--- src/rtl/mips_pkg.sv ---
// Shared opcode, FSM-state and sizing constants for the MIPS fetch path.
package mips_pkg;

    localparam logic [5:0] OP_J   = 6'h02;
    localparam logic [5:0] OP_BEQ = 6'h04;
    localparam logic [5:0] OP_BNE = 6'h05;

    localparam logic [1:0] S_BOOT = 2'd0;
    localparam logic [1:0] S_RUN  = 2'd1;
    localparam logic [1:0] S_HALT = 2'd2;

    localparam int WORD_BYTES = 4;

    // Branch displacement in bytes: sign-extended word offset, shifted by 2.
    function automatic logic [31:0] branch_offset(input logic [15:0] imm);
        return {{14{imm[15]}}, imm, 2'b00};
    endfunction

endpackage

--- src/rtl/next_pc_calc.sv ---
// Combinational next-PC decode: sequential, beq/bne and j targets.
module next_pc_calc
    import mips_pkg::*;
(
    input  logic [31:0] pc,
    input  logic [31:0] instr,
    input  logic        alu_zero,
    output logic [31:0] next_pc,
    output logic [31:0] pc_plus4,
    output logic        is_branch_taken,
    output logic        is_jump
);

    logic [5:0] opcode;

    assign pc_plus4 = pc + 32'(WORD_BYTES);
    assign opcode   = instr[31:26];

    // Unknown opcodes or flags fall through to the default, so the
    // sequential path is taken whenever the decode is not definite.
    always_comb begin
        is_branch_taken = 1'b0;
        is_jump         = 1'b0;
        case (opcode)
            OP_BEQ:  if (alu_zero)  is_branch_taken = 1'b1;
            OP_BNE:  if (!alu_zero) is_branch_taken = 1'b1;
            OP_J:    is_jump = 1'b1;
            default: ;
        endcase
    end

    always_comb begin
        next_pc = pc_plus4;
        if (is_jump)
            next_pc = {pc_plus4[31:28], instr[25:0], 2'b00};
        else if (is_branch_taken)
            next_pc = pc_plus4 + branch_offset(instr[15:0]);
    end

endmodule

--- src/rtl/pc_fetch_unit.sv ---
// PC register, boot/run/halt sequencing and run/retire counters for the
// single-cycle MIPS core; pc_out addresses the instruction ROM.
module pc_fetch_unit
    import mips_pkg::*;
#(
    parameter logic [31:0] RESET_PC  = 32'h0000_0000,
    parameter int          ROM_WORDS = 32
) (
    input  logic        clk,
    input  logic        rstn,
    input  logic [31:0] instr_in,
    input  logic        alu_zero,
    input  logic        stall,
    input  logic        halt_req,
    output logic [31:0] pc_out,
    output logic [31:0] pc_plus4,
    output logic        fetch_valid,
    output logic        halted,
    output logic [31:0] cycle_count,
    output logic [31:0] instr_count
);

    localparam logic [32:0] PC_LIMIT = 33'(ROM_WORDS * WORD_BYTES);

    logic [1:0]  state;
    logic [31:0] next_pc;
    logic        is_branch_taken;
    logic        is_jump;
    logic        out_of_range;
    logic        unused_decode;

    next_pc_calc u_next_pc (
        .pc              (pc_out),
        .instr           (instr_in),
        .alu_zero        (alu_zero),
        .next_pc         (next_pc),
        .pc_plus4        (pc_plus4),
        .is_branch_taken (is_branch_taken),
        .is_jump         (is_jump)
    );

    assign unused_decode = is_branch_taken ^ is_jump;

    // Compared in 33 bits so a backwards branch wrapping below zero is
    // caught as out of range rather than as a small address.
    assign out_of_range = {1'b0, next_pc} >= PC_LIMIT;

    assign fetch_valid = (state == S_RUN);
    assign halted      = (state == S_HALT);

    always_ff @(posedge clk or negedge rstn) begin
        if (!rstn) begin
            state       <= S_BOOT;
            pc_out      <= RESET_PC;
            cycle_count <= 32'd0;
            instr_count <= 32'd0;
        end else begin
            case (state)
                S_BOOT: state <= S_RUN;
                S_RUN: begin
                    cycle_count <= cycle_count + 32'd1;
                    if (stall) begin
                        if (halt_req)
                            state <= S_HALT;
                    end else begin
                        instr_count <= instr_count + 32'd1;
                        if (!out_of_range)
                            pc_out <= next_pc;
                        if (out_of_range || halt_req)
                            state <= S_HALT;
                    end
                end
                default: state <= S_HALT;
            endcase
        end
    end

endmodule

--- config.mk ---
export PLATFORM = ihp-sg13g2
export DESIGN_NAME = pc_fetch_unit
export DESIGN_NICKNAME = d
export VERILOG_FILES = /design/src/rtl/mips_pkg.sv /design/src/rtl/next_pc_calc.sv /design/src/rtl/pc_fetch_unit.sv
export SDC_FILE = /design/constraint.sdc
export NUM_CORES = 1
export LEC_CHECK = 0
export ABC_AREA = 1
export BUFFER_PORTS_ARGS = -buffer_cell sg13g2_buf_2
export CORE_MARGIN = 20
export CORE_UTILIZATION = 30
export CTS_CLUSTER_SIZE = 6
export DETAILED_ROUTE_END_ITERATION = 12
export GPL_TIMING_DRIVEN = 0
export PLACE_DENSITY = 0.59
export SLEW_MARGIN = 10
export SYNTH_ARGS = -nofsm -noshare
export SYNTH_HDL_FRONTEND = slang
export SYNTH_SLANG_ARGS = --single-unit
--- constraint.sdc ---
create_clock -name clk -period 5.24 [get_ports clk]
set_input_delay 0 -clock clk [delete_from_list [all_inputs] [get_ports clk]]
set_output_delay 0 -clock clk [all_outputs]
set_load 0.01 [all_outputs]
--- ihp-sg13g2_excerpts/config.mk ---
# Excerpt of ihp-sg13g2/config.mk
# The design's config.mk overrides what is set with ?=.
export DONT_USE_CELLS += \
sg13g2_lgcp_1 \
sg13g2_sighold \
sg13g2_slgcp_1 \
sg13g2_dfrbp_2
export CORE_MARGIN ?= 17.5
export PLACE_DENSITY ?= 0.65
export MIN_ROUTING_LAYER    ?= Metal2
export MAX_ROUTING_LAYER    ?= Metal5
--- ihp-sg13g2_excerpts/tech.lef ---
# Excerpt of ihp-sg13g2/lef/sg13g2_tech.lef
LAYER Metal1
  TYPE ROUTING ;
  DIRECTION HORIZONTAL ;
  PITCH 0.42 ;
  WIDTH 0.16 ;
END Metal1
LAYER Metal2
  TYPE ROUTING ;
  DIRECTION VERTICAL ;
  PITCH 0.48 ;
  WIDTH 0.20 ;
END Metal2
LAYER Metal3
  TYPE ROUTING ;
  DIRECTION HORIZONTAL ;
  PITCH 0.42 ;
  WIDTH 0.20 ;
END Metal3
LAYER Metal4
  TYPE ROUTING ;
  DIRECTION VERTICAL ;
  PITCH 0.48 ;
  WIDTH 0.20 ;
END Metal4
LAYER Metal5
  TYPE ROUTING ;
  DIRECTION HORIZONTAL ;
  PITCH 0.42 ;
  WIDTH 0.20 ;
END Metal5
# Excerpt of ihp-sg13g2/lef/sg13g2_stdcell.lef
SITE CoreSite
  CLASS CORE ;
  SIZE 0.48 BY 3.78 ;
END CoreSite
--- ihp-sg13g2_excerpts/setRC.tcl ---
# Excerpt of ihp-sg13g2/setRC.tcl
# kohm/um and pF/um, for estimates until the routed wires are extracted.
set_layer_rc -layer Metal2 -resistance 2.53519E-03 -capacitance 1.69121E-04
set_layer_rc -layer Metal3 -resistance 1.54329E-03 -capacitance 1.82832E-04
set_layer_rc -layer Metal4 -resistance 6.31424E-04 -capacitance 1.66454E-04
set_layer_rc -layer Metal5 -resistance 6.84051E-04 -capacitance 8.57431E-05
set_wire_rc -signal -resistance 2.07259E-03 -capacitance 1.73072E-04
set_wire_rc -clock -resistance 2.48603E-03 -capacitance 1.44812E-04
--- ihp-sg13g2_excerpts/cells.lib ---
/* Excerpt of the cell library that the flow read, with its values unchanged. Cells: for some kinds
   of gate, the type with the most total area after synthesis of the first run. It also covers part
   of the worst setup path after synthesis of the first run. Delay tables are given for some arcs of
   that path, cut to the rows and columns near its slews and loads. Everything else is left out. */
/* ihp-sg13g2/lib/sg13g2_stdcell_typ_1p20V_25C.lib */
library (sg13g2_stdcell_typ_1p20V_25C) {
  delay_model : table_lookup;
  capacitive_load_unit (1,pf);
  leakage_power_unit : "1pW";
  time_unit : "1ns";
  voltage_unit : "1V";
  nom_temperature : 25;
  nom_voltage : 1.2;
  operating_conditions (sg13g2_stdcell_typ_1p20V_25C) {
    process : 1;
    temperature : 25;
    voltage : 1.2;
  }
  lu_table_template (TIMING_DELAY_7x7ds1) {
    variable_1 : input_net_transition;
    variable_2 : total_output_net_capacitance;
  }
  cell (sg13g2_buf_8) {
    area : 23.5872;
    pin (X) {
      direction : "output";
      function : "A";
      timing () {
        related_pin : "A";
        timing_sense : positive_unate;
        timing_type : combinational;
        cell_rise (TIMING_DELAY_7x7ds1) {
          index_1 ("0.0186, 0.0966, 0.174, 0.3294");
          index_2 ("0.001, 0.1872, 0.312");
          values ( \
            "0.0558704, 0.128711, 0.172578", \
            "0.0936785, 0.167695, 0.211413", \
            "0.118276, 0.194256, 0.23788", \
            "0.153844, 0.234287, 0.277558" \
          );
        }
      }
    }
    pin (A) {
      direction : "input";
      capacitance : 0.00856578;
      rise_capacitance : 0.00870885;
      fall_capacitance : 0.00842272;
    }
  }
  cell (sg13g2_dfrbpq_1) {
    area : 48.9888;
    cell_leakage_power : 510.516;
    pin (Q) {
      direction : "output";
      function : "IQ";
      timing () {
        related_pin : "CLK";
        timing_sense : non_unate;
        timing_type : rising_edge;
        cell_rise (TIMING_DELAY_7x7ds1) {
          index_1 ("0.0186, 0.0966");
          index_2 ("0.001, 0.0234");
          values ( \
            "0.156312, 0.221556", \
            "0.193883, 0.259702" \
          );
        }
      }
    }
    pin (CLK) {
      direction : "input";
      capacitance : 0.00276968;
      rise_capacitance : 0.00296935;
      fall_capacitance : 0.00253673;
    }
    pin (D) {
      direction : "input";
      capacitance : 0.00141962;
      rise_capacitance : 0.00140953;
      fall_capacitance : 0.00142972;
    }
    pin (RESET_B) {
      direction : "input";
      capacitance : 0.00508666;
      rise_capacitance : 0.00509659;
      fall_capacitance : 0.00507838;
    }
    ff (IQ,IQN) {
      clear : "RESET_B'";
      clocked_on : "CLK";
      next_state : "D";
    }
  }
  cell (sg13g2_nand2_1) {
    area : 7.2576;
    cell_leakage_power : 81.2456;
    pin (Y) {
      direction : "output";
      function : "!(A*B)";
    }
    pin (A) {
      direction : "input";
      capacitance : 0.00288593;
      rise_capacitance : 0.00292764;
      fall_capacitance : 0.00284422;
    }
    pin (B) {
      direction : "input";
      capacitance : 0.00297812;
      rise_capacitance : 0.00309603;
      fall_capacitance : 0.0028602;
    }
  }
  cell (sg13g2_nand3_1) {
    area : 9.072;
    pin (Y) {
      direction : "output";
      function : "!(A*B*C)";
      timing () {
        related_pin : "A";
        timing_sense : negative_unate;
        timing_type : combinational;
        cell_rise (TIMING_DELAY_7x7ds1) {
          index_1 ("0.0186, 0.0966");
          index_2 ("0.001, 0.0234, 0.039");
          values ( \
            "0.0256186, 0.0893872, 0.132626", \
            "0.0492942, 0.132368, 0.176997" \
          );
        }
        cell_fall (TIMING_DELAY_7x7ds1) {
          index_1 ("0.0186, 0.0966, 0.174");
          index_2 ("0.001, 0.0234");
          values ( \
            "0.0439296, 0.180243", \
            "0.0694206, 0.217081", \
            "0.0856332, 0.252329" \
          );
        }
      }
    }
    pin (A) {
      direction : "input";
      capacitance : 0.00287977;
      rise_capacitance : 0.00291574;
      fall_capacitance : 0.0028438;
    }
    pin (B) {
      direction : "input";
      capacitance : 0.00300949;
      rise_capacitance : 0.00311491;
      fall_capacitance : 0.00290407;
    }
    pin (C) {
      direction : "input";
      capacitance : 0.00297917;
      rise_capacitance : 0.00310025;
      fall_capacitance : 0.00285809;
    }
  }
  cell (sg13g2_nor2_1) {
    area : 7.2576;
    cell_leakage_power : 82.9235;
    pin (Y) {
      direction : "output";
      function : "!(A+B)";
    }
    pin (A) {
      direction : "input";
      capacitance : 0.00304068;
      rise_capacitance : 0.00301218;
      fall_capacitance : 0.00306918;
    }
    pin (B) {
      direction : "input";
      capacitance : 0.00291906;
      rise_capacitance : 0.00299277;
      fall_capacitance : 0.00284534;
    }
  }
  cell (sg13g2_nor3_2) {
    area : 16.3296;
    pin (Y) {
      direction : "output";
      function : "!(A+B+C)";
      timing () {
        related_pin : "C";
        timing_sense : negative_unate;
        timing_type : combinational;
        cell_rise (TIMING_DELAY_7x7ds1) {
          index_1 ("0.0966, 0.174, 0.3294, 0.6408");
          index_2 ("0.001, 0.0468");
          values ( \
            "0.0695274, 0.282839", \
            "0.0837911, 0.313448", \
            "0.103388, 0.372808", \
            "0.131708, 0.469908" \
          );
        }
      }
    }
    pin (A) {
      direction : "input";
      capacitance : 0.00575969;
      rise_capacitance : 0.00569391;
      fall_capacitance : 0.00582547;
    }
    pin (B) {
      direction : "input";
      capacitance : 0.0057518;
      rise_capacitance : 0.00575015;
      fall_capacitance : 0.00575344;
    }
    pin (C) {
      direction : "input";
      capacitance : 0.00557185;
      rise_capacitance : 0.00574315;
      fall_capacitance : 0.00540054;
    }
  }
  cell (sg13g2_xnor2_1) {
    area : 14.5152;
    cell_leakage_power : 194.767;
    pin (Y) {
      direction : "output";
      function : "!(A^B)";
    }
    pin (A) {
      direction : "input";
      capacitance : 0.00562179;
      rise_capacitance : 0.00565498;
      fall_capacitance : 0.0055886;
    }
    pin (B) {
      direction : "input";
      capacitance : 0.00508831;
      rise_capacitance : 0.00510961;
      fall_capacitance : 0.00506701;
    }
  }
}
### The excerpt's cells in the synthesized netlist of the first run

Cells by type:

| library cell | count | area (µm²) |
|---|---|---|
| dfrbpq_1 | 98 | 4800.9 |
| nand2_1 | 144 | 1045.1 |
| xnor2_1 | 60 | 870.9 |
| nor2_1 | 94 | 682.2 |
| nand3_1 | 53 | 480.8 |
| buf_8 | 4 | 94.3 |
| nor3_2 | 5 | 81.6 |
| types not in the excerpt (22) | 337 | 2958.7 |
| all cells | 795 | 11014.7 |

### Slew, load and delay along the worst setup path after synthesis of the first run

OpenSTA, ideal clock, no wires.

| launch | value |
|---|---|
| path kind | flip-flop to flip-flop |
| launch clock arrival | 0.0000 ns |

Arcs:

| library cell | arc | edge in and out | input slew (ns) | fanout | output load (pF) | arc delay (ns) |
|---|---|---|---|---|---|---|
| dfrbpq_1 | CLK->Q | rise->rise | 0.0000 | 2 | 0.0187 | 0.1988 |
| buf_8 | A->X | rise->rise | 0.0851 | 6 | 0.0205 | 0.0959 |
| nand3_1 | A->Y | rise->fall | 0.0268 | 3 | 0.0111 | 0.1086 |
| nor3_2 | C->Y | fall->rise | 0.1208 | 4 | 0.0123 | 0.1279 |
| nand4_1 | A->Y | rise->fall | 0.1253 | 4 | 0.0163 | 0.2210 |
| nor2_2 | B->Y | fall->rise | 0.2178 | 4 | 0.0136 | 0.1270 |
| nand4_1 | A->Y | rise->fall | 0.1066 | 4 | 0.0162 | 0.2131 |
| nor3_2 | C->Y | fall->rise | 0.2142 | 4 | 0.0173 | 0.1741 |
| nand2_2 | A->Y | rise->fall | 0.1664 | 2 | 0.0105 | 0.0890 |
| nor2_2 | B->Y | fall->rise | 0.0674 | 2 | 0.0108 | 0.0774 |
| nand2_2 | A->Y | rise->fall | 0.0696 | 2 | 0.0105 | 0.0652 |
| nor2_2 | B->Y | fall->rise | 0.0518 | 2 | 0.0109 | 0.0725 |
| [11 not listed] | - | - | - | - | - | - |
| nor2_2 | B->Y | fall->rise | 0.0384 | 1 | 0.0060 | 0.0521 |
| nand2_2 | B->Y | rise->fall | 0.0460 | 3 | 0.0085 | 0.0590 |
| nand2_1 | A->Y | fall->rise | 0.0407 | 2 | 0.0059 | 0.0439 |
| nand2_1 | A->Y | rise->fall | 0.0540 | 1 | 0.0028 | 0.0489 |
| nand3_1 | A->Y | fall->rise | 0.0356 | 1 | 0.0057 | 0.0450 |
| nand2_2 | A->Y | rise->fall | 0.0474 | 1 | 0.0058 | 0.0469 |
| nor3_2 | A->Y | fall->rise | 0.0352 | 2 | 0.0086 | 0.1092 |
| nand2_2 | A->Y | rise->fall | 0.0971 | 2 | 0.0083 | 0.0681 |
| nor2_2 | B->Y | fall->rise | 0.0506 | 3 | 0.0261 | 0.1213 |
| buf_8 | A->X | rise->rise | 0.1266 | 10 | 0.0434 | 0.1202 |
| nand2_2 | A->Y | rise->fall | 0.0394 | 1 | 0.0055 | 0.0438 |
| nand2_2 | A->Y | fall->rise | 0.0431 | 1 | 0.0014 | 0.0269 |

| at the end point | value |
|---|---|
| arrival time | 3.3784 ns |
| required time | 5.1233 ns |
| setup slack | 1.7449 ns |

==> results.md, run 1 <==
- The flow ran to the end, but the final reports show violations.
- The checks that failed: max-fanout violations.
- The core outline area is 35400 sq um.
- The clock root buffer is buf_8.
- The die is 232 um tall.
- For this design, the slowest cell found on the critical path is nand4_1.
- For this run, the slowest stage of the critical path takes 300 ps.
- IR analysis of the VDD net gives a maximum drop of 0.00525 V.
- The total count of max-transition violations in the final report is 0.
- For this design, the sink count on the clock tree is 98.
- The max-cap violation count is 0.
- The post-synthesis sequential area ratio is 0.436.
- The clock latency at the later pin of the worst-skew pair is 300 ps.
- The net count after synthesis is 832.
- The fraction of Metal3 tracks used by global routing is 0.105.
- For this configuration, the core starts out at a cell density of 0.311.
- The gate count of the mapped netlist is 795.
- The TritonCTS clock tree is built.
- The layer flagged by global routing as most heavily used is Metal2.
- The first global-routing pass estimated 39800 um of wire.
- The transition time at the pin with the least slew margin is 469 ps.
- After detailed routing, the wire length on Metal2 is 13800 um.
- The antenna diode count is 0.
- For this design the ratio of total power to cell area is 137 nW/um^2.
- The longest clock path from root to sink contains 2 buffers.
- By startpoint and endpoint, the worst setup path is classified as flip-flop to flip-flop.
- The number of well taps is 0.
- By area the synthesized netlist is led by dfrbpq_1, nand2_1, xnor2_1.
- The cell accounting for the most synthesized area is dfrbpq_1.
- Leaving out fill and tap cells, the most frequent cells in the layout are buf_2, nand2_1, inv_1, dfrbpq_1, nor2_1.
- The final core area utilization is 0.386.
- The floorplan step defined a die boundary enclosing 53600 sq um.
- The number of antenna violations at the first check in global routing is 0.
- Entering global routing, the biggest net connects 17 pins.
- The global-route Metal4 utilization is 0.
- The most common library cell in the layout ignoring fill and taps is buf_2.
- The post-synthesis register bit count is 98.
- The cell total after placement is 993.
- 167 I/O pins were placed.
- The worst hold path belongs to the class primary input to flip-flop.
- Based on the critical path, the design can be clocked at up to 0.223 GHz.
- The layout net count is 1054.
- The residual DRC count is 0.
- The share of final-layout standard cells stronger than drive strength 1 is 0.220.
- In the routed layout, each cell is associated on average with a via count of 5.46.
- In this run the tightest slew margin relative to its limit is 0.813.
- The post-detailed-route wirelength per cell is 25.4 um.
- Counting the fill cells in the layout gives 2307.
- STA puts the critical path data arrival time at 4680 ps.
- In this run the cell area of the synthesized design comes to 11000 sq um.
- The sum of routed wire length over all layers is 26100 um.
- The type of origin of the critical path is a flip-flop.
- For this run, the number of Yosys warnings is 1.
- The first detailed-routing pass ran for 4 iterations.
- The number of vias after detailed routing is 5620.
- The synthesis-to-layout area growth is 24.0%.
- The TritonCTS buffer count is 17.
- The netlist uses 29 different library cells.
- Setup repair after global routing left no endpoint under its margin.
- On the final layout, the worst clock skew is 2.90 ps.
- At the worst endpoint, the required time is 5430 ps.
- Setup violations remaining at the end of the flow were counted as 0.
- The number of DRC markers after the initial detailed-route iteration is 213.
- The dominant cell type by count on the critical path is nand2_2.
- The via count of the first global-routing pass is 5828.
- The detailed-routed wire length on Metal4 is 588 um.
- The total global-route track usage is 0.0651.
- The floorplan has 49 rows.
- The number of failing hold endpoints at the final stage is 0.
- The routed design could run at a clock period as short as 4490 ps.
- Detailed placement finished with a half-perimeter wire length of 21800 um.
- The total congestion overflow after global routing is 0.
- The number of max-fanout violations in the final report was 1.
- In this run the horizontal extent of the chip is 232 um.
- The number of buffer cells added on primary ports is 166.
- In the global route stage, Metal2 resource usage came out at 0.161.
- The clock transition at the registers of the reported paths is 30 ps.
- STA classifies the critical path endpoint as a flip-flop.
- Of the post-synthesis cell area, the dominant cell type holds 0.436.
- Of the available clock period, the critical path in the final layout requires 0.857.
- The global placement routability congestion is 0.559.
- The mean instance size in the synthesized netlist is 13.9 sq um.
- After routing, the total negative slack on setup checks comes to 0 ps.
- The largest fanout on the critical path is 8.
- The level count of the clock H-tree is 4.
- The routed design uses 11700 um of Metal3 wire.
- For this run, the number of standard cells in the final layout without fillers is 1029.
- The count of nets left with antenna violations once routing finished came out at 0.
- The static power due to leakage is 1420 nW.
-- synth_stat cells, drive strengths merged --
cell type	n
nand4	6
xnor2	60
nand3	53
nor2	104
xor2	28
dfrbpq	98
a22oi	15
buf	17
nand2b	16
nand2	163
or2	4
o21ai	25
and2	6
a221oi	1
nand3b	5
nor4	2
a21oi	38
a21o	3
nor2b	34
inv	103
nor3	13
and3	1
-- flip-flops by register name, summed over array words and instances, names as in the netlist --
name         count
cycle_count     32
instr_count     32
pc_out          32
state            2
-- metal layers --
layer / vias to the layer above / part of all wire
Metal5: - / 0
Metal4: 0 / 0.022
Metal3: 100 / 0.45
Metal2: 2477 / 0.53
Metal1: 3043 / -
-- power breakdown --
group | internal (mW) | total [mW] | switching [mW]
Combinational | 0.0604 | 0.131 | 0.0703
Sequential | 1.02 | 1.04 | 0.0183
Clock | 0.465 | 0.707 | 0.241
Total | 1.55 | 1.88 | 0.330
-- critical path, delay by kind of cell, from the launching register on --
family | cells | cell delay [ps]
AND/OR/NAND/NOR | 28 | 3130
buffers and inverters | 5 | 570
flip-flops | 1 | 200
XOR/XNOR | 2 | 470
-- stage by stage --
step	worst slack (ps)	hold slack, ps	instance area, sq um	power (mW)
after floorplan	1740	97.0	11000	1.11
after global placement	1040	210	12500	1.17
after detailed placement	680	223	12800	1.17
after CTS	660	16.0	13700	1.90
after global routing	156	24.5	13700	1.94
final	750	26.1	13700	1.88
-- cell type report --
type,instances,area [sq um],share of cell area
clock buffer,17,749,0.0549
clock inverter,14,76.2,0.00558
multi-input combinational,577,5450,0.399
timing repair buffer,203,1820,0.133
sequential,98,4800,0.351
inverter,103,566,0.0414
buffer,17,198,0.0145
-- cells by family (layout without fill, tap and decap cells) --
group                  count (synthesis)  in the layout  synth area share
AND/OR/NAND/NOR                      407            407             0.307
buffers and inverters                120            354            0.0693
flip-flops                            98             98             0.436
XOR/XNOR                              88             88             0.116
AO/OA/AOI/OAI                         82             82            0.0714
-- path summary, 6_finish.rpt --
kind                                 startpoint               to  slack (ps)  depth (start not counted)
min in group asynchronous                  rstn  instr_count[29]          60                          2
max in group asynchronous                  rstn  instr_count[28]        4610                          4
worst min register to register  cycle_count[31]  cycle_count[31]         280                          1
worst max-delay path                  pc_out[2]        pc_out[6]         750                         35
worst min-delay path                instr_in[0]        pc_out[2]          30                          6
worst max register to register        pc_out[2]        pc_out[6]         750                         35
-- what timing repair did --
item / 4_1_cts / 5_1_grt
gates resized for setup: 0 / 0
endpoints found under the hold margin: 6 / 0
setup buffers: 0 / 0
hold buffers: 5 / 0
(Power assumes the default switching activity.)
==> run 2, diff against run 1 <==
--- a/config.mk
+++ b/config.mk
@@ -7,6 +7,7 @@
 export LEC_CHECK = 0
 export ABC_AREA = 1
 export BUFFER_PORTS_ARGS = -buffer_cell sg13g2_buf_2
+export CORE_ASPECT_RATIO = 1.1
 export CORE_MARGIN = 20
 export CORE_UTILIZATION = 30
 export CTS_CLUSTER_SIZE = 6
==> run 2 against run 1 <==
Compared with the run above: the run still ends with max-fanout violations unresolved; utilization is 0.39 points lower; via count is 2.3% lower; sequential share of layout area decreased by 0.11 points; power increased by 0.23%; clock power increased by 0.7%; first-iteration DRC count rose by 11%; final area is 0.31% higher; die area about the same; combinational power is essentially flat; cell count rose by 0.19%; count of clock-buffer cells in the layout stayed put; largest cell class unchanged; largest power group unchanged.
==> results.md, run 2 (synthesis results as in run 1) <==
- The tightest min-delay check is of the primary input to flip-flop type.
- The antenna diode count is 0 (unchanged).
- The endpoint arrival time on the critical path is 4670 ps (about the same).
- The top cell types in the final layout, fill and taps aside, are buf_2, nand2_1, inv_1, dfrbpq_1, nor2_1.
- The final core area utilization is 0.382 (-0.00388).
- The worst register-to-register path begins at pc_out[2].
- The capturing element type of the critical path is a flip-flop.
- The slowest library cell on the worst path is nand4_1.
- The number of hold-repair buffers added at the cts stage was 4 (-1).
- The number of standard cells in the layout, taps in and fillers out was 1031 (+0.19%).
- The total setup violations reported at the end of the flow is 0 (unchanged).
- The layout net count is 1056 (+0.19%).
- The number of well taps is 0 (unchanged).
- The transition time at the pin with the least slew margin is 474 ps (+4.71 ps).
- The core outline area is 35900 sq um (+1.3%).
- The overall power is 1.88 mW (+0.23%).
- The total count of max-transition violations in the final report came to 0 (unchanged).
- The via count of the first global-routing pass is 5777 (-0.88%).
- The power density of the placed cells is 137 nW/um^2 (about the same).
- The number of antenna violations at the first check in global routing is 0 (unchanged).
- The maximum VDD drop is 0.00363 V (-31%).
- The required time reported for the critical path endpoint is 5430 ps (about the same).
- The length in cells of the worst reg-to-reg path is 36 (+2.9%).
- The final clock period utilization by the worst path is 0.855 (-0.00191).
- The level count of the clock H-tree is 4 (unchanged).
- The overall die height is 241 um (+4.0%).
- The share of final-layout standard cells stronger than drive strength 1 came to 0.219 (-0.000426).
- The total global-route track usage came to 0.0646 (-0.000548).
- The global placement routability congestion is 0.527 (-5.8%).
- The critical register-to-register path endpoint is pc_out[5].
- The final critical delay including setup and external delays came to 4480 ps (-9.98 ps).
- The worst reg-to-reg setup slack is 760 ps (about the same).
- The boundary pin count was 167 (unchanged).
- The number of DRC markers after the initial detailed-route iteration was 236 (+11%).
- The worst-case clock skew is 15.8 ps (+12.9 ps).
- The first-pass GRT wire length is 38700 um (-2.8%).
- The end point of the worst hold path is pc_out[0].
- The number of gates resized after CTS is 0 (unchanged).
- The largest registers in the layout are cycle_count (32), instr_count (32), pc_out (32).
- The cell total after placement is 992 (-0.10%).
- The routed via count divided by cell count is 5.32 (-2.5%).
- The delay of the slowest cell on the worst path is 290 ps (about the same).
- The first-pass iteration count of the detailed router is 4 (unchanged).
- The tree is rooted in a buf_8.
- The full die area is 53700 sq um (about the same).
- The clock transition at the registers of the reported paths is 30 ps (about the same).
- The checks that failed: max-fanout violations.
- The cell row count is 52 (+6.1%).
- Setup repair after global routing left no endpoint under its margin.
- The effective utilization at floorplan is 0.307 (-0.00406).
- The post-detailed-route wirelength per cell was 25.1 um (-1.3%).
- The worst setup path is launched from a flip-flop.
- The clock latency at the later pin of the worst-skew pair is 310 ps (about the same).
- The total congestion overflow after global routing was 0 (unchanged).
- The number of clock sinks is 98 (unchanged).
- The number of buffers on the longest clock path is 2 (unchanged).
- The pin count of the biggest net entering global routing came to 17 (unchanged).
- The worst hold path begins at instr_in[29].
- The synthesis-to-layout area growth is 24.4%.
- The residual DRC count is 0 (unchanged).
- The die extent in x was 223 um (-3.8%).
- The number of vias after detailed routing is 5489 (-2.3%).
- The number of buffer cells added on primary ports is 166 (unchanged).
- The detailed-placement wirelength estimate is 21500 um (-1.2%).
- The run finished, with violations left.
- The antenna violation net count after detailed routing is 0 (unchanged).
- The worst slew margin relative to its limit came to 0.811 (-0.00188).
- The critical path is of the flip-flop to flip-flop type.
- The max-cap violation count is 0 (unchanged).
- The most common library cell in the layout ignoring fill and taps is buf_2.
- The number of max-fanout violations in the final report came to 1 (unchanged).
- TritonCTS built the clock tree.
- The sum of routed wire length over all layers is 25900 um (-1.1%).
- The filler cell count came to 2361 (+2.3%).
- The largest fanout on the critical path is 8 (unchanged).
- The dominant cell type by count on the critical path is nand2_2.
- The TritonCTS buffer count was 17 (unchanged).
- The number of failing hold endpoints at the final stage is 0 (unchanged).
- The post-CTS repair timing setup buffer count is 0 (unchanged).
- The depth of the worst hold-timing path came to 5 (-1).
- The post-route setup TNS is 0 ps (unchanged).
- The highest clock rate came to 0.223 GHz (+0.22%).
- The static power due to leakage came to 1450 nW (+1.6%).
[run 2: per-stage QoR]
step	worst slack [ps]	cell area [sq um]	hold slack, ps
5_1_grt	69.1	13700	200
2_1_floorplan	1740	11000	97.0
3_5_place_dp	689	12700	218
4_1_cts	678	13600	7.69
6_report	760	13700	182
3_3_place_gp	1030	12500	215
[run 2: layout make-up]
cell class	count	area, sq um	area share
Sequential cell	98	4800	0.350
Inverter	103	566	0.0413
Multi-Input combinational cell	577	5450	0.398
Buffer	17	198	0.0144
Clock buffer	17	749	0.0547
Timing Repair Buffer	205	1860	0.136
Clock inverter	14	76.2	0.00556
[run 2: how the worst max path moves through the flow]
stage	start	endpoint	cells after the start
6_report	pc_out[2]	pc_out[5]	36
5_1_grt	pc_out[2]	pc_out[12]	35
4_1_cts	pc_out[2]	pc_out[5]	36
3_5_place_dp	pc_out[2]	pc_out[5]	36
3_3_place_gp	pc_out[2]	pc_out[4]	35
2_1_floorplan	pc_out[2]	pc_out[3]	34
[run 2: layer usage]
layer | wire length [um] | up-vias | global-route usage | part of all wire
Metal5 | 0 | - | 0 | 0
Metal4 | 265 | 0 | 0 | 0.010
Metal3 | 11200 | 55 | 0.102 | 0.43
Metal2 | 14400 | 2397 | 0.163 | 0.56
Metal1 | - | 3037 | - | -
[run 2: report_power, final]
part / switching, mW / internal [mW]
sequential: 0.0182 / 1.02
combinational: 0.0722 / 0.0587
clock: 0.245 / 0.465
total: 0.335 / 1.54
[run 2: critical path, delay by kind of cell, from the launching register on]
kind,cells,cell delay (ps)
buffers and inverters,5,610
flip-flops,1,200
XOR/XNOR,2,370
AND/OR/NAND/NOR,29,3160
==> run 3, diff against run 2 <==
--- a/config.mk
+++ b/config.mk
@@ -13,7 +13,7 @@
 export CTS_CLUSTER_SIZE = 6
 export DETAILED_ROUTE_END_ITERATION = 12
 export GPL_TIMING_DRIVEN = 0
-export PLACE_DENSITY = 0.59
+export PLACE_DENSITY = 0.6
 export SLEW_MARGIN = 10
 export SYNTH_ARGS = -nofsm -noshare
 export SYNTH_HDL_FRONTEND = slang
==> constraint.sdc (replaced) <==
create_clock -name clk -period 4.09 [get_ports clk]
set_input_delay 0 -clock clk [delete_from_list [all_inputs] [get_ports clk]]
set_output_delay 0 -clock clk [all_outputs]
set_load 0.01 [all_outputs]
==> run 3 against run 2 <==
Compared with the run above: the run still ends with max-fanout violations unresolved; cell count is 3.0% higher; wire length up 0.72%; critical path depth down 2; combinational power grew 28%; largest power group unchanged.
==> results.md, run 3 (synthesis results as in run 1) <==
- The run finished, with violations left.
- The final reports fail on max-fanout violations.
- The first-pass GRT wire length was 38400 um (-0.86%).
- The busiest layer in global routing is Metal2.
- The total setup violations reported at the end of the flow was 0 (unchanged).
- The delay of the slowest cell on the worst path is 190 ps (-100 ps).
- The die extent in x is 223 um (unchanged).
- The worst-case clock skew is 5.45 ps (-10.3 ps).
- The total count of max-transition violations in the final report is 0 (unchanged).
- The antenna violation net count after detailed routing is 0 (unchanged).
- Tracing the worst setup path back leads to its startpoint at pc_out[2].
- The post-detailed-route wirelength per cell is 24.5 um (-2.2%).
- The library cells used most frequently in the layout, excluding fill and tap cells, are buf_2, nand2_1, inv_1, dfrbpq_1, nor2_1.
- The worst register-to-register path begins at pc_out[2].
- The pin count of the biggest net entering global routing was 17 (unchanged).
- The share of final-layout standard cells stronger than drive strength 1 was 0.241 (+0.0218).
- The core outline area was 35900 sq um (unchanged).
- The fraction of Metal2 tracks used by global routing is 0.154 (-0.00859).
- In this design, the critical path's most frequently occurring cell is nand3_1.
- The global placement routability congestion is 0.536 (+1.7%).
- The number of clock sinks is 98 (unchanged).
- The via count of the first global-routing pass is 5694 (-1.4%).
- The highest clock rate came to 0.267 GHz (+20%).
- The static power due to leakage is 1430 nW (-1.2%).
- TritonCTS built the clock tree.
- The length in cells of the worst reg-to-reg path is 34 (-5.6%).
- The number of max-fanout violations in the final report is 1 (unchanged).
- The required time reported for the critical path endpoint is 4270 ps (-1160 ps).
- The slowest library cell on the worst path is dfrbpq_2.
- The number of failing hold endpoints at the final stage was 0 (unchanged).
- The layout net count came to 1087 (+2.9%).
- In this run the worst setup path terminates at pc_out[19].
- The overall power is 2.40 mW (+28%).
- The effective utilization at floorplan is 0.307 (unchanged).
- The global-route Metal4 utilization was 0.000405 (+0.000405).
- The transition time at the pin with the least slew margin came to 453 ps (-21.0 ps).
- The worst setup path is captured at a flip-flop.
- The worst setup path is launched from a flip-flop.
- The full die area is 53700 sq um (unchanged).
- The worst-case setup margin in the final layout is 348 ps (-412 ps).
- In the final layout, the registers with the most flip-flops are cycle_count (32), instr_count (32), pc_out (32).
- The largest fanout on the critical path came to 8 (unchanged).
- The final clock period utilization by the worst path is 0.915 (+0.0599).
- The level count of the clock H-tree came to 4 (unchanged).
- The total congestion overflow after global routing is 0 (unchanged).
- The antenna diode count is 0 (unchanged).
- The number of buffers on the longest clock path is 2 (unchanged).
- The worst slew margin relative to its limit was 0.819 (+0.00839).
- The clock transition at the registers of the reported paths is 30 ps (about the same).
- The routed via count divided by cell count was 5.32 (about the same).
- The first-pass iteration count of the detailed router is 4 (unchanged).
- The fraction of Metal3 tracks used by global routing is 0.105 (+0.00318).
- The boundary pin count is 167 (unchanged).
- The pre-CTS setup slack is -505 ps (-1190 ps).
- The number of well taps is 0 (unchanged).
- The maximum VDD drop is 0.00343 V (-5.6%).
- The post-route setup TNS is 0 ps (unchanged).
- The residual DRC count is 0 (unchanged).
- The final critical delay including setup and external delays is 3740 ps (-738 ps).
- The clock latency at the later pin of the worst-skew pair was 300 ps (about the same).
- The critical register-to-register path endpoint is pc_out[19].
- The worst reg-to-reg setup slack is 350 ps (-410 ps).
- The endpoint arrival time on the critical path is 3920 ps (-750 ps).
- The max-cap violation count is 0 (unchanged).
- The number of DRC markers after the initial detailed-route iteration came to 194 (-18%).
- The number of buffer cells added on primary ports is 166 (unchanged).
- The worst hold path class is primary input to flip-flop.
- The TritonCTS buffer count is 17 (unchanged).
- Compared with the post-synthesis result, the final layout area differs by 27.7%.
- The detailed-placement wirelength estimate was 21500 um (+0.14%).
- The cell row count is 52 (unchanged).
- The root buffer cell chosen for the clock tree is buf_8.
- The total global-route track usage was 0.0636 (-0.000941).
- The sum of routed wire length over all layers is 26000 um (+0.72%).
- The number of vias after detailed routing is 5655 (+3.0%).
- The number of antenna violations at the first check in global routing is 0 (unchanged).
- The power density of the placed cells is 171 nW/um^2 (+24%).
- The overall die height is 241 um (unchanged).
- The critical path is of the flip-flop to flip-flop type.
- The most common library cell in the layout ignoring fill and taps is buf_2.
-- run 3: cell count changes in the layout (fill, tap and decap cells not counted), moves of 3 or more --
cell | before | now
buf_2 | 167 | 170
nor3_1 | 8 | 4
nand2_2 | 19 | 29
buf_8 | 5 | 9
nand2_1 | 144 | 134
nor3_2 | 5 | 9
buf_1 | 42 | 68
nor2_2 | 10 | 13
inv_2 | 3 | 6
nor2_1 | 94 | 91
inv_1 | 114 | 111
-- run 3: stage by stage --
stage / utilization / hold WS, ps / area [sq um] / cells
5_1_grt: 0.392 / 19.0 / 14100 / 1062
6_report: 0.392 / 22.3 / 14100 / 1062
3_3_place_gp: 0.349 / 214 / 12500 / 961
3_5_place_dp: 0.356 / 219 / 12700 / 992
2_1_floorplan: - / 97.0 / 11000 / 795
4_1_cts: 0.383 / 1.48 / 13700 / 1036
-- run 3: layout make-up --
type | instances | area (sq um)
Timing Repair Buffer | 236 | 2140
Clock buffer | 17 | 749
Buffer | 17 | 198
Fill cell | 2340 | 21800
Clock inverter | 14 | 76.2
Sequential cell | 98 | 4800
Multi-Input combinational cell | 577 | 5530
Inverter | 103 | 572
-- run 3: critical path: cells and delay by family (launching register included) --
| family | cells | cell delay (ps) |
|---|---|---|
| xor+xnor | 2 | 290 |
| buf+inv | 7 | 580 |
| flops | 1 | 190 |
| simple gates | 25 | 2580 |
-- run 3: worst min-delay path by stage --
stage | to | cells past startpoint | from
floorplan | cycle_count[0] | 0 | rstn
global placement | state[0] | 4 | halt_req
detailed placement | state[1] | 3 | halt_req
CTS | pc_out[2] | 6 | instr_in[0]
global route | pc_out[2] | 6 | instr_in[0]
finish | pc_out[2] | 6 | instr_in[0]
-- run 3: metal layers --
layer   vias up  wire (um)
Metal5        -          0
Metal4        0        564
Metal3      102      11600
Metal2     2447      13900
Metal1     3106          -
-- run 3: report_power, final --
part	internal (mW)	switching [mW]
Sequential	1.31	0.0237
Clock	0.596	0.303
Combinational	0.0749	0.0934
-- run 3: what timing repair did --
item,in CTS,in global routing
gates resized for setup,2,33
pin swaps,6,33
setup buffers,6,27
endpoints found under the setup margin,32,40
hold buffers,7,0
endpoints found under the hold margin,8,0
